`src/rtl/uart_tx_arbiter_if.sv`:
```
// Requester and UART-side signals of the UART transmit arbiter.
// The arbiter uses the master modport; the producers/UART side uses slave.
interface uart_tx_arbiter_if #(
  parameter int unsigned NumReq = 4
);
  logic [8*NumReq-1:0] req_data;
  logic [NumReq-1:0]   req_valid;
  logic [NumReq-1:0]   req_last;
  logic [NumReq-1:0]   req_ready;
  logic [7:0]          data_in;
  logic                data_in_valid;
  logic                data_in_ready;
  logic [NumReq-1:0]   grant;
  logic                busy;
  logic                timeout;

  modport master (
    input  req_data, req_valid, req_last, data_in_ready,
    output req_ready, data_in, data_in_valid, grant, busy, timeout
  );

  modport slave (
    output req_data, req_valid, req_last, data_in_ready,
    input  req_ready, data_in, data_in_valid, grant, busy, timeout
  );
endinterface

```
`src/rtl/uart_tx_arbiter.sv`:
```
// Round-robin, message-granular arbiter sharing one UART transmit channel.
// Owner keeps the grant until a last byte or an owner-stall timeout.
module uart_tx_arbiter #(
  parameter int unsigned NumReq        = 4,
  parameter int unsigned TimeoutCycles = 1024
) (
  input logic               clk,
  input logic               rst,
  uart_tx_arbiter_if.master bus
);

  localparam int unsigned IdxW   = (NumReq > 1) ? $clog2(NumReq) : 1;
  localparam int unsigned CntW   = (TimeoutCycles > 1) ? $clog2(TimeoutCycles) : 1;
  localparam int unsigned CntMax = (TimeoutCycles > 0) ? TimeoutCycles - 1 : 0;
  localparam logic [IdxW-1:0] LastIdx = IdxW'(NumReq - 1);

  typedef enum logic {IDLE, LOCKED} state_e;

  state_e            state, state_d;
  logic [IdxW-1:0]   owner, ptr, pick_idx, owner_nxt;
  logic              pick_found;
  logic [CntW-1:0]   stall_cnt;
  logic [7:0]        out_data;
  logic              out_valid, out_valid_d;
  logic [NumReq-1:0] grant_q;
  logic              busy_q, timeout_q;
  logic              own_valid, own_last;
  logic [7:0]        own_data;
  logic [NumReq-1:0] ready_c;
  logic              accept, stall_hit;

  assign own_valid = bus.req_valid[owner];
  assign own_last  = bus.req_last[owner];
  assign own_data  = bus.req_data[{owner, 3'b000} +: 8];
  assign owner_nxt = (owner == LastIdx) ? '0 : owner + IdxW'(1);

  // First requesting index scanning ptr, ptr+1, ... with wrap
  always_comb begin
    pick_idx   = ptr;
    pick_found = 1'b0;
    for (int unsigned k = 0; k < NumReq; k++) begin
      int unsigned idx;
      idx = (32'(ptr) + k) % NumReq;
      if (!pick_found && bus.req_valid[IdxW'(idx)]) begin
        pick_idx   = IdxW'(idx);
        pick_found = 1'b1;
      end
    end
  end

  // State register
  always_ff @(posedge clk or posedge rst) begin
    if (rst) state <= IDLE;
    else     state <= state_d;
  end

  // Next-state logic
  always_comb begin
    state_d = state;
    case (state)
      IDLE:    if (pick_found) state_d = LOCKED;
      LOCKED:  if ((accept && own_last) || stall_hit) state_d = IDLE;
      default: state_d = IDLE;
    endcase
  end

  // Owner handshake and stall detection; ready only reaches the owner
  always_comb begin
    ready_c   = '0;
    accept    = 1'b0;
    stall_hit = 1'b0;
    if (state == LOCKED) begin
      ready_c[owner] = !out_valid || bus.data_in_ready;
      accept         = own_valid && ready_c[owner];
      stall_hit      = (TimeoutCycles != 0) && !own_valid && (stall_cnt == CntW'(CntMax));
    end
  end

  // A load in the same cycle as a drain replaces the byte without a bubble
  assign out_valid_d = accept || (out_valid && !bus.data_in_ready);

  always_ff @(posedge clk or posedge rst) begin
    if (rst) begin
      owner     <= '0;
      ptr       <= '0;
      stall_cnt <= '0;
      out_data  <= 8'h00;
      out_valid <= 1'b0;
      grant_q   <= '0;
      busy_q    <= 1'b0;
      timeout_q <= 1'b0;
    end else begin
      out_valid <= out_valid_d;
      if (accept) out_data <= own_data;
      timeout_q <= stall_hit;
      busy_q    <= (state_d == LOCKED) || out_valid_d;
      if (state == IDLE) begin
        stall_cnt <= '0;
        if (pick_found) begin
          owner   <= pick_idx;
          grant_q <= NumReq'(1) << pick_idx;
        end
      end else begin
        if (own_valid)                              stall_cnt <= '0;
        else if ((TimeoutCycles != 0) && !stall_hit) stall_cnt <= stall_cnt + CntW'(1);
        if (state_d == IDLE) begin
          grant_q <= '0;
          ptr     <= owner_nxt;
        end
      end
    end
  end

  assign bus.req_ready     = ready_c;
  assign bus.data_in       = out_data;
  assign bus.data_in_valid = out_valid;
  assign bus.grant         = grant_q;
  assign bus.busy          = busy_q;
  assign bus.timeout       = timeout_q;

endmodule

```
`src/flat_wrapper.sv`:
```
// flat-port wrapper written by rule: the top's interface ports become plain ports
module uart_tx_arbiter_flat 
#(
  parameter int unsigned NumReq        = 4,
  parameter int unsigned TimeoutCycles = 1024
)
  (clk, rst, bus_req_data, bus_req_valid, bus_req_last, bus_data_in_ready, bus_req_ready, bus_data_in, bus_data_in_valid, bus_grant, bus_busy, bus_timeout);
  uart_tx_arbiter_if #(.NumReq(NumReq)) bus_i ();
  input logic clk;
  input logic rst;
  input wire logic [$bits(bus_i.req_data)-1:0] bus_req_data;
  input wire logic [$bits(bus_i.req_valid)-1:0] bus_req_valid;
  input wire logic [$bits(bus_i.req_last)-1:0] bus_req_last;
  input wire logic [$bits(bus_i.data_in_ready)-1:0] bus_data_in_ready;
  output wire logic [$bits(bus_i.req_ready)-1:0] bus_req_ready;
  output wire logic [$bits(bus_i.data_in)-1:0] bus_data_in;
  output wire logic [$bits(bus_i.data_in_valid)-1:0] bus_data_in_valid;
  output wire logic [$bits(bus_i.grant)-1:0] bus_grant;
  output wire logic [$bits(bus_i.busy)-1:0] bus_busy;
  output wire logic [$bits(bus_i.timeout)-1:0] bus_timeout;
  assign bus_i.req_data = bus_req_data;
  assign bus_i.req_valid = bus_req_valid;
  assign bus_i.req_last = bus_req_last;
  assign bus_i.data_in_ready = bus_data_in_ready;
  assign bus_req_ready = bus_i.req_ready;
  assign bus_data_in = bus_i.data_in;
  assign bus_data_in_valid = bus_i.data_in_valid;
  assign bus_grant = bus_i.grant;
  assign bus_busy = bus_i.busy;
  assign bus_timeout = bus_i.timeout;
  uart_tx_arbiter #(.NumReq(NumReq), .TimeoutCycles(TimeoutCycles)) u_core (.clk(clk), .rst(rst), .bus(bus_i));
endmodule
```
`config.mk`:
```
export PLATFORM = ihp-sg13g2
export DESIGN_NAME = uart_tx_arbiter_flat
export DESIGN_NICKNAME = d
export VERILOG_FILES = /design/src/rtl/uart_tx_arbiter_if.sv /design/src/rtl/uart_tx_arbiter.sv /design/src/flat_wrapper.sv
export SDC_FILE = /design/constraint.sdc
export NUM_CORES = 1
export LEC_CHECK = 0
export BUFFER_PORTS_ARGS = -buffer_cell sg13g2_buf_4
export CORE_MARGIN = 20
export CORE_UTILIZATION = 50
export DETAILED_ROUTE_END_ITERATION = 8
export PLACE_DENSITY = 0.79
export REMOVE_ABC_BUFFERS = 1
export SKIP_LAST_GASP = 1
export SYNTH_ARGS = -nofsm -noshare
export SYNTH_HDL_FRONTEND = slang
export SYNTH_SLANG_ARGS = --single-unit
```
`constraint.sdc`:
```
create_clock -name clk -period 1.7 [get_ports clk]
set_input_delay 0.085 -clock clk [delete_from_list [all_inputs] [get_ports clk]]
set_output_delay 0.085 -clock clk [all_outputs]
set_load 0.01 [all_outputs]
```
==> flow_metrics.py, run 1 <==
metrics = {
    "clocking": {
        "cts_root_buf": "buf_4",
        "clock-sinks": 30,
        "cts.path.max_buffers": 2,
        "cts_tree": "built",
        "numCtsBuffers": 9,
        "hold_buffers": 0,
        "cts-resized-gates": 0,
        "htreeDepth": 3,
        "clk_latency_ns": 0.21,
        "clkTransAtPathRegs_ns": 0.04,
        "post-cts-setup-buffers": 0,
    },
    "drt": {
        "drtAntennaViolNets": 0,
        "wirelength_mm": 6.33,
        "wl_per_cell_um": 27.6,
        "wl_metal3_mm": 2.51,
        "wl_metal4_um": 258,
        "viasPerCell": 6.23,
        "drtIter0Drc": 92,
        "firstDrtPassIters": 4,
        "metal2Wirelength_mm": 3.56,
        "drc": 0,
        "vias": 1427,
    },
    "die": {
        "dieArea_sq_um": 13700,
        "die_height_um": 117,
        "initial_core_util": 0.540,
        "die_w_um": 117,
        "rows": 19,
        "core_sq_um": 5480,
        "nWellTaps": 0,
        "ios": 62,
    },
    "worst_setup_path": {
        "critPathSlowestCell": "nor3_1",
        "crit_path_end_kind": "register",
        "crit_chain": "nand4_1 -> nor3_1 -> nor2b_1 -> xnor2_1 -> nor2_1",
        "cp.arrival_ns": 1.52,
        "crit_type": "reg2reg",
        "cp-start-kind": "register",
        "max_stage_delay_ns": 0.39,
        "cp_max_fo": 6,
        "required_ns": 1.79,
    },
    "cells_and_area": {
        "area_growth_pct": 35.1,
        "final_area_sq_um": 4000,
        "diodes": 0,
        "nNetsFinal": 272,
        "nFillCells": 228,
        "layout-drive-gt1-share": 0.314,
    },
    "synthesis": {
        "ys_ff_latch": 30,
        "synth.avg_cell_area_sq_um": 19.3,
        "netlist.area_leader.share": 0.497,
        "yosysSeqAreaShare": 0.497,
        "syn_inst": 153,
        "synth_common_cells": "30 x dfrbpq_1, 16 x nor2_1, 12 x inv_1",
        "ys_warn_count": 1,
        "ys_types": 27,
        "yosys-top-cells-area": "dfrbpq_1 50%, mux4_1 13%, mux2_1 5.5%",
        "yosysTopAreaCell": "dfrbpq_1",
        "synth.most_common_cell": "dfrbpq_1",
        "synth_area_sq_um": 2960,
        "dominantRegCellSynth": "dfrbpq_1",
    },
    "grt": {
        "grt_overflow": 0,
        "grt_start_max_net_pins": 9,
        "grt_pass1_vias": 1452,
        "antenna_found_initial": 0,
        "grt_pass1_wl_mm": 9.76,
        "grt.total_usage": 0.0652,
    },
    "pwr": {
        "intPower_mw": 2.13,
        "ir_drop_mv": 8.89,
        "comb_power_share": 0.385,
        "pwr-share-seq": 0.489,
        "pwr-share-clk": 0.126,
        "power.switching_uw": 724,
        "power.density_nw_per_um2": 715,
        "p_leak_nw": 128,
        "sw_frac_of_total": 0.253,
    },
    "sta": {
        "setup_violations": 0,
        "drv_fanout": 0,
        "slew_violations": 0,
        "fin_crit_ns": 1.43,
        "skew_ns": 0.00545,
        "relSlewSlack": 0.853,
        "rsz0062_at_grt": "false",
        "finalCritPeriodShare": 0.842,
        "fmax_mhz": 699,
        "tns_ns": 0,
        "worst_slew_pin_slew_ns": 0.368,
        "hold_violations": 0,
    },
    "placed_design": {
        "place.gp.congestion": 0.533,
        "post_dp_cell_area_sq_um": 3850,
        "io_buffers": 61,
        "hpwl_mm": 5.35,
    },
    "status": {
        "run_status": "completed",
    },
    "min_path": {
        "hold_class": "in2async",
    },
    "flow_run": {
        "cap_viol_max_count": 0,
    },
}
[cell usage in the layout, fill, tap and decap left out]
cell,instances
buf_4,70
dfrbpq_1,30
nor2_1,16
inv_1,14
mux4_1,10
nor3_1,10
buf_1,10
mux2_1,9
nand2_1,9
a21oi_1,7
nand2b_1,7
o21ai_1,7
nand3_1,6
nor4_1,3
nor2b_1,3
a21o_1,3
xnor2_1,3
or2_1,2
nand4_1,2
xor2_1,2
a221oi_1,1
and4_1,1
nor4_2,1
nor3_2,1
nand3b_1,1
and2_1,1
[cells by family (layout without fill, tap and decap cells)]
logic type                Yosys count  after routing  synth area share
muxes                              19             19             0.184
buffers and inverters              18             94            0.0429
DFF                                30             30             0.497
AOI/OAI and AO/OA                  18             18            0.0607
and+or+nand+nor                    63             63             0.191
xor gates and xnor gates            5              5            0.0245
[path summary, 6_finish.rpt]
check	start	end	slack, ns	cells after the start
hold / removal	rst	u_core.bus.data_in[4]	0.16	2
min in group clk	bus_req_valid[1]	u_core.bus.grant[3]	0.20	4
max in group asynchronous	rst	u_core.bus.data_in[1]	1.08	4
setup / recovery	u_core.stall_cnt[1]	u_core.stall_cnt[1]	0.27	5
hold reg to reg	u_core.bus.grant[3]	u_core.bus.grant[3]	0.29	2
setup reg to reg	u_core.stall_cnt[1]	u_core.stall_cnt[1]	0.27	5
[layer usage]
| layer | share of wire | GRT usage |
|---|---|---|
| Metal2 | 0.56 | 0.179 |
| Metal3 | 0.40 | 0.0929 |
| Metal4 | 0.041 | 0 |
| Metal5 | 0 | 0 |
[worst max-delay path, delay by kind of cell, from the launching register on]
family | cells | cell delay, ns
simple gates | 4 | 0.95
flops | 1 | 0.23
xor+xnor | 1 | 0.13
[state kept, by name, summed over array words and instances, names as in the netlist]
register                  count
u_core.bus.timeout            1
u_core.bus.data_in            8
u_core.state                  1
u_core.bus.busy               1
u_core.stall_cnt             10
u_core.ptr                    2
u_core.bus.grant              4
u_core.owner                  2
u_core.bus.data_in_valid      1
[power by group through the flow]
| stage | Sequential (mW) | Clock [mW] | Combinational, mW |
|---|---|---|---|
| 5_1_grt | 1.42 | 0.393 | 1.18 |
| 4_1_cts | 1.40 | 0.364 | 1.11 |
| 3_3_place_gp | 1.40 | 0 | 1.08 |
| 6_report | 1.40 | 0.359 | 1.10 |
| 2_1_floorplan | 1.45 | 0 | 0.619 |
| 3_5_place_dp | 1.41 | 0 | 1.11 |
[final cells by class]
class                           count  area, sq um  area share
Clock buffer                        9          131      0.0327
Clock inverter                      2         10.9     0.00272
Inverter                           12         65.3      0.0163
Multi-Input combinational cell    105         1360       0.341
Sequential cell                    30         1470       0.368
Timing Repair Buffer               71          958       0.240
[stage by stage]
stage           util  hold WS (ns)  cells  worst slack (ns)  total power, mW
2_1_floorplan      -         0.252    147             0.291             2.07
3_3_place_gp   0.703         0.279    218             0.408             2.48
3_5_place_dp   0.703         0.287    218             0.328             2.52
4_1_cts        0.729         0.158    229             0.301             2.88
5_1_grt        0.729         0.160    229             0.220             3.00
6_report       0.729         0.163    229             0.269             2.86
(Power assumes the default switching activity.)
==> inputs of run 2 (changes only) <==
CORE_UTILIZATION = 46   (was 50)
PLACE_DENSITY = 0.76   (was 0.79)
clock period = 1.3 ns   (was 1.7 ns; I/O delays follow)
==> run 2 against run 1 <==
Sequential share of layout area decreased by 0.33 points. Critical path depth is 1 lower. Clock-buffer cell count stayed put. Hold slack got worse by 0.016 ns. Setup slack worse by 0.19 ns. Sequential cell count did not move. Clock skew down 0.0015 ns. Combinational power up 35%. Final area increased by 0.91%.
==> flow_metrics.py, run 2 (synthesis results as in run 1) <==
metrics = {
    "worst_setup_path": {
        "max_stage_delay_ns": 0.32,
        "critPathTopFamily": "buffers and inverters",
        "crit_chain": "buf_1 -> buf_1 -> mux4_1 -> mux2_1",
        "cp.arrival_ns": 1.32,
        "rr_endpoint": "u_core.bus.data_in[3]",
        "crit_type": "reg2reg",
        "r2r_start": "u_core.owner[1]",
        "cp-start-kind": "register",
        "cp_max_fo": 8,
        "required_ns": 1.40,
        "ff2ff_path_depth": 4,
        "crit_path_end_kind": "register",
        "path_buf_inv": 2,
        "rrSetupSlack_ns": 0.08,
        "critPathSlowestCell": "mux4_1",
        "crit_top_cell": "buf_1",
    },
    "clocking": {
        "cts-resized-gates": 0,
        "hold_buffers": 0,
        "clkTransAtPathRegs_ns": 0.04,
        "htreeDepth": 3,
        "clock-sinks": 30,
        "cts_root_buf": "buf_4",
        "cts.path.max_buffers": 2,
        "post-cts-setup-buffers": 0,
        "numCtsBuffers": 9,
        "clk_latency_ns": 0.21,
        "cts_tree": "built",
    },
    "drt": {
        "viasPerCell": 6.03,
        "metal2Wirelength_mm": 3.99,
        "firstDrtPassIters": 4,
        "drc": 0,
        "drtIter0Drc": 64,
        "vias": 1412,
        "wl_metal4_um": 260,
        "wirelength_mm": 6.68,
        "drtAntennaViolNets": 0,
        "wl_metal3_mm": 2.43,
        "wl_per_cell_um": 28.5,
    },
    "min_path": {
        "hold_start": "bus_data_in_ready",
        "min_path_cells": 3,
        "min_to": "u_core.bus.data_in_valid",
        "hold_class": "in2reg",
    },
    "die": {
        "rows": 20,
        "die_height_um": 120,
        "die_w_um": 120,
        "initial_core_util": 0.491,
        "nWellTaps": 0,
        "core_sq_um": 6020,
        "ios": 62,
        "dieArea_sq_um": 14400,
    },
    "pwr": {
        "power_mw": 3.77,
        "ir_drop_mv": 7.90,
        "p_leak_nw": 153,
        "power.density_nw_per_um2": 934,
    },
    "grt": {
        "grt_start_max_net_pins": 9,
        "grt_overflow": 0,
        "antenna_found_initial": 0,
        "grt_pass1_vias": 1562,
        "grt_pass1_wl_mm": 10.4,
        "grt.total_usage": 0.0675,
    },
    "cells_and_area": {
        "nFillCells": 304,
        "diodes": 0,
        "layout-drive-gt1-share": 0.308,
        "largest_register_ffs": 10,
        "nNetsFinal": 277,
        "area_growth_pct": 36.3,
        "final_cell_mix": "70 x buf_4, 30 x dfrbpq_1, 16 x nor2_1",
        "regMostFlops": "u_core.stall_cnt",
        "final_common_cell": "buf_4",
    },
    "sta": {
        "fin_crit_ns": 1.22,
        "skew_ns": 0.00394,
        "whs_ns": 0.147,
        "finalCritPeriodShare": 0.940,
        "relSlewSlack": 0.868,
        "fmax_mhz": 818,
        "setup_violations": 0,
        "rsz0062_at_grt": "false",
        "slew_violations": 0,
        "hold_violations": 0,
        "drv_fanout": 0,
        "worst_slew_pin_slew_ns": 0.331,
    },
    "placed_design": {
        "hpwl_mm": 5.64,
        "io_buffers": 61,
        "place.gp.congestion": 0.572,
    },
    "status": {
        "run_status": "completed",
    },
    "flow_run": {
        "cap_viol_max_count": 0,
    },
}
==> run 2: layer usage <==
metal | part of all wire | global-route usage | vias up
Metal5 | 0 | 0 | -
Metal2 | 0.60 | 0.189 | 631
Metal3 | 0.36 | 0.0918 | 42
Metal1 | - | - | 739
Metal4 | 0.039 | 0.00201 | 0
==> run 2: where the power goes <==
part | total (mW) | switching, mW | internal, mW
combinational | 1.48 | 0.596 | 0.879
sequential | 1.81 | 0.150 | 1.66
clock | 0.477 | 0.220 | 0.257
total | 3.77 | 0.966 | 2.80
==> run 2: stage by stage <==
stage	area (sq um)	setup TNS (ns)	utilization	cells	setup slack, ns
2_1_floorplan	2900	-0.741	-	147	-0.109
3_3_place_gp	3890	0	0.646	223	0.126
3_5_place_dp	3890	0	0.646	223	0.0842
4_1_cts	4030	0	0.669	234	0.0732
5_1_grt	4030	0	0.669	234	0.00200
6_report	4030	0	0.669	234	0.0774
==> run 2: final cells by class <==
class | count | area [sq um] | area share
Sequential cell | 30 | 1470 | 0.365
Multi-Input combinational cell | 105 | 1360 | 0.338
Timing Repair Buffer | 76 | 994 | 0.247
Clock buffer | 9 | 131 | 0.0324
Inverter | 12 | 65.3 | 0.0162
Clock inverter | 2 | 10.9 | 0.00270
==> run 2: worst max path at each step <==
stage,cells past startpoint,start,endpoint,slack (ns)
2_1_floorplan,5,u_core.owner[1],u_core.bus.grant[0],-0.11
3_3_place_gp,4,u_core.owner[1],u_core.bus.data_in[5],0.13
3_5_place_dp,4,u_core.owner[1],u_core.bus.data_in[3],0.08
4_1_cts,4,u_core.owner[1],u_core.bus.data_in[3],0.07
5_1_grt,4,u_core.owner[1],u_core.bus.data_in[3],0.002
6_report,4,u_core.owner[1],u_core.bus.data_in[3],0.08
==> run 2: worst reg2reg max path, stage by stage (launching register included) <==
cell and delay, ns:
dfrbpq_1 0.21, buf_1 0.15, buf_1 0.31, mux4_1 0.32, mux2_1 0.11
==> inputs of run 3 (changes only) <==
ABC_AREA = 1   (was unset)
CORE_UTILIZATION = 47   (was 46)
PLACE_DENSITY = 0.77   (was 0.76)
==> run 3 against run 2 <==
Power increased by 6.6%. Critical path type unchanged. Register-to-register slack lost 0.06 ns. Routed wire length grew 6.3%. Setup slack worse by 0.058 ns.
==> flow_metrics.py, run 3 <==
metrics = {
    "sta": {
        "drv_fanout": 0,
        "whs_ns": 0.106,
        "worst_slew_pin_slew_ns": 0.209,
        "finalCritPeriodShare": 0.985,
        "slew_violations": 0,
        "fin_crit_ns": 1.28,
        "rsz0062_at_grt": "true",
        "setup_violations": 0,
        "skew_ns": 0.00454,
        "tns_ns": 0,
        "hold_violations": 0,
        "relSlewSlack": 0.917,
        "fmax_mhz": 781,
    },
    "synthesis": {
        "synth_area_sq_um": 3080,
        "synth.most_common_cell": "nand2_1",
        "synth_common_cells": "46 x nand2_1, 30 x dfrbpq_1, 20 x a21oi_1",
        "yosysTopAreaCell": "dfrbpq_1",
        "yosys-top-cells-area": "dfrbpq_1 48%, nand2_1 11%, a22oi_1 6.3%",
        "dominantRegCellSynth": "dfrbpq_1",
        "netlist.area_leader.share": 0.477,
        "ys_types": 24,
        "synth.avg_cell_area_sq_um": 14.6,
        "ys_ff_latch": 30,
        "yosysSeqAreaShare": 0.477,
        "syn_inst": 211,
        "ys_warn_count": 1,
    },
    "pwr": {
        "power_mw": 4.01,
        "ir_drop_mv": 7.46,
        "p_leak_nw": 137,
        "power.density_nw_per_um2": 909,
    },
    "worst_setup_path": {
        "required_ns": 1.38,
        "crit_chain": "buf_8 -> xor2_1 -> nand2_1 -> nand2_2 -> nor2_2 -> nand4_1 -> buf_1 -> nand3_1 -> nand2_2 -> o21ai_1",
        "crit_end": "u_core.bus.grant[3]",
        "ff2ff_path_depth": 10,
        "crit_start": "u_core.ptr[0]",
        "critPathSlowestCell": "dfrbpq_2",
        "crit_top_cell": "nand2_2",
        "crit_type": "reg2reg",
        "path_depth": 10,
        "r2r_start": "u_core.ptr[0]",
        "rrSetupSlack_ns": 0.02,
        "path_buf_inv": 2,
        "cp_max_fo": 6,
        "critPathTopFamily": "simple AND/OR/NAND/NOR gates",
        "cp-start-kind": "register",
        "max_stage_delay_ns": 0.22,
        "rr_endpoint": "u_core.bus.grant[3]",
        "crit_path_end_kind": "register",
        "cp.arrival_ns": 1.37,
    },
    "drt": {
        "drc": 0,
        "drtAntennaViolNets": 0,
        "vias": 1752,
        "wl_per_cell_um": 22.5,
        "wirelength_mm": 7.10,
        "firstDrtPassIters": 4,
        "drtIter0Drc": 53,
        "viasPerCell": 5.54,
    },
    "placed_design": {
        "placed_cells": 294,
        "place.gp.congestion": 0.490,
        "hpwl_mm": 5.76,
        "io_buffers": 61,
    },
    "clocking": {
        "cts.path.max_buffers": 2,
        "clock-sinks": 30,
        "numCtsBuffers": 9,
        "hold_buffers": 0,
        "cts_root_buf": "buf_4",
        "clkTransAtPathRegs_ns": 0.04,
        "htreeDepth": 3,
        "cts_tree": "built",
        "clk_latency_ns": 0.22,
    },
    "cells_and_area": {
        "nNetsFinal": 359,
        "final_cell_mix": "70 x buf_4, 39 x nand2_1, 29 x buf_1",
        "largest_register_ffs": 10,
        "postLayoutCoreUtil": 0.724,
        "layout-drive-gt1-share": 0.335,
        "multiInputGateArea_sq_um": 1480,
        "nFillCells": 298,
        "diodes": 0,
        "regArea_sq_um": 1470,
        "area_growth_pct": 43.2,
        "stdcell_count": 316,
        "final_common_cell": "buf_4",
        "regMostFlops": "u_core.stall_cnt",
    },
    "grt": {
        "grt_overflow": 0,
        "grt_pass1_wl_mm": 10.6,
        "antenna_found_initial": 0,
        "grt_pass1_vias": 1699,
        "grt_start_max_net_pins": 9,
        "grt.total_usage": 0.0665,
    },
    "die": {
        "die_height_um": 121,
        "dieArea_sq_um": 14600,
        "core_sq_um": 6100,
        "initial_core_util": 0.506,
        "rows": 20,
        "die_w_um": 121,
        "ios": 62,
        "nWellTaps": 0,
    },
    "min_path": {
        "hold_class": "in2reg",
    },
    "status": {
        "run_status": "completed",
    },
    "flow_run": {
        "cap_viol_max_count": 0,
    },
}
run 3: changes by cell type after synthesis, moves of 4 or more:
cell / before / now
a21o_1: 3 / 9
o21ai_1: 7 / 12
a22oi_1: 0 / 18
inv_1: 12 / 17
nor3_1: 10 / 3
a21oi_1: 7 / 20
mux4_1: 10 / 0
mux2_1: 9 / 0
nand2_1: 9 / 46
nand3_1: 6 / 13
nand2b_1: 7 / 3
nand2_2: 0 / 4
run 3: final cells by class:
class,count,share of cell area
clock buffer,9,0.0296
clock inverter,2,0.00247
inverter,19,0.0247
multi-input combinational,157,0.336
sequential,30,0.334
timing repair buffer,99,0.273
run 3: worst register-to-register path, stage by stage, from the launching register on:
cell and delay (ns):
dfrbpq_2 0.22, buf_8 0.09, xor2_1 0.11, nand2_1 0.06, nand2_2 0.07, nor2_2 0.09, nand4_1 0.19, buf_1 0.12
nand3_1 0.05, nand2_2 0.07, o21ai_1 0.09
run 3: cells by family (layout without fill, tap and decap cells):
logic type | after synthesis | count (layout) | synth area share
AO/OA/AOI/OAI | 59 | 59 | 0.195
flip-flops | 30 | 30 | 0.477
buffers and inverters | 24 | 129 | 0.0577
XOR/XNOR | 4 | 4 | 0.0188
AND/OR/NAND/NOR | 94 | 94 | 0.252
run 3: where the power goes:
| part | switching [mW] | internal [mW] |
|---|---|---|
| clock | 0.216 | 0.257 |
| sequential | 0.129 | 1.65 |
| combinational | 0.927 | 0.837 |
| total | 1.27 | 2.74 |
run 3: per-stage QoR:
stage               instance area (sq um)  setup WS [ns]
finish                               4410         0.0191
floorplan                            3010          0.106
global route                         4410        -0.0962
detailed placement                   4100        -0.0539
CTS                                  4250        0.00289
global placement                     4100        -0.0118
run 3: worst min path at each step:
stage	end	slack (ns)	from	depth (start not counted)
after floorplan	u_core.bus.data_in_valid	0.22	bus_data_in_ready	2
after global placement	u_core.stall_cnt[7]	0.27	u_core.stall_cnt[7]	2
after detailed placement	u_core.stall_cnt[7]	0.28	u_core.stall_cnt[7]	2
after CTS	u_core.bus.data_in_valid	0.10	bus_data_in_ready	3
after global routing	u_core.bus.data_in_valid	0.11	bus_data_in_ready	3
final	u_core.bus.data_in_valid	0.11	bus_data_in_ready	3
run 3: repair_timing:
| action | in CTS | in global routing |
|---|---|---|
| cloned | 0 | 0 |
| setup endpoints to repair | 5 | 18 |
| resized for setup | 2 | 20 |
| setup buffers | 1 | 10 |
| pin swaps | 1 | 11 |
run 3: metal layers:
layer,global-route usage,routed length [um],vias up
Metal2,0.152,3420,768
Metal5,0,0,-
Metal4,0,114,0
Metal1,-,-,955
Metal3,0.118,3560,29
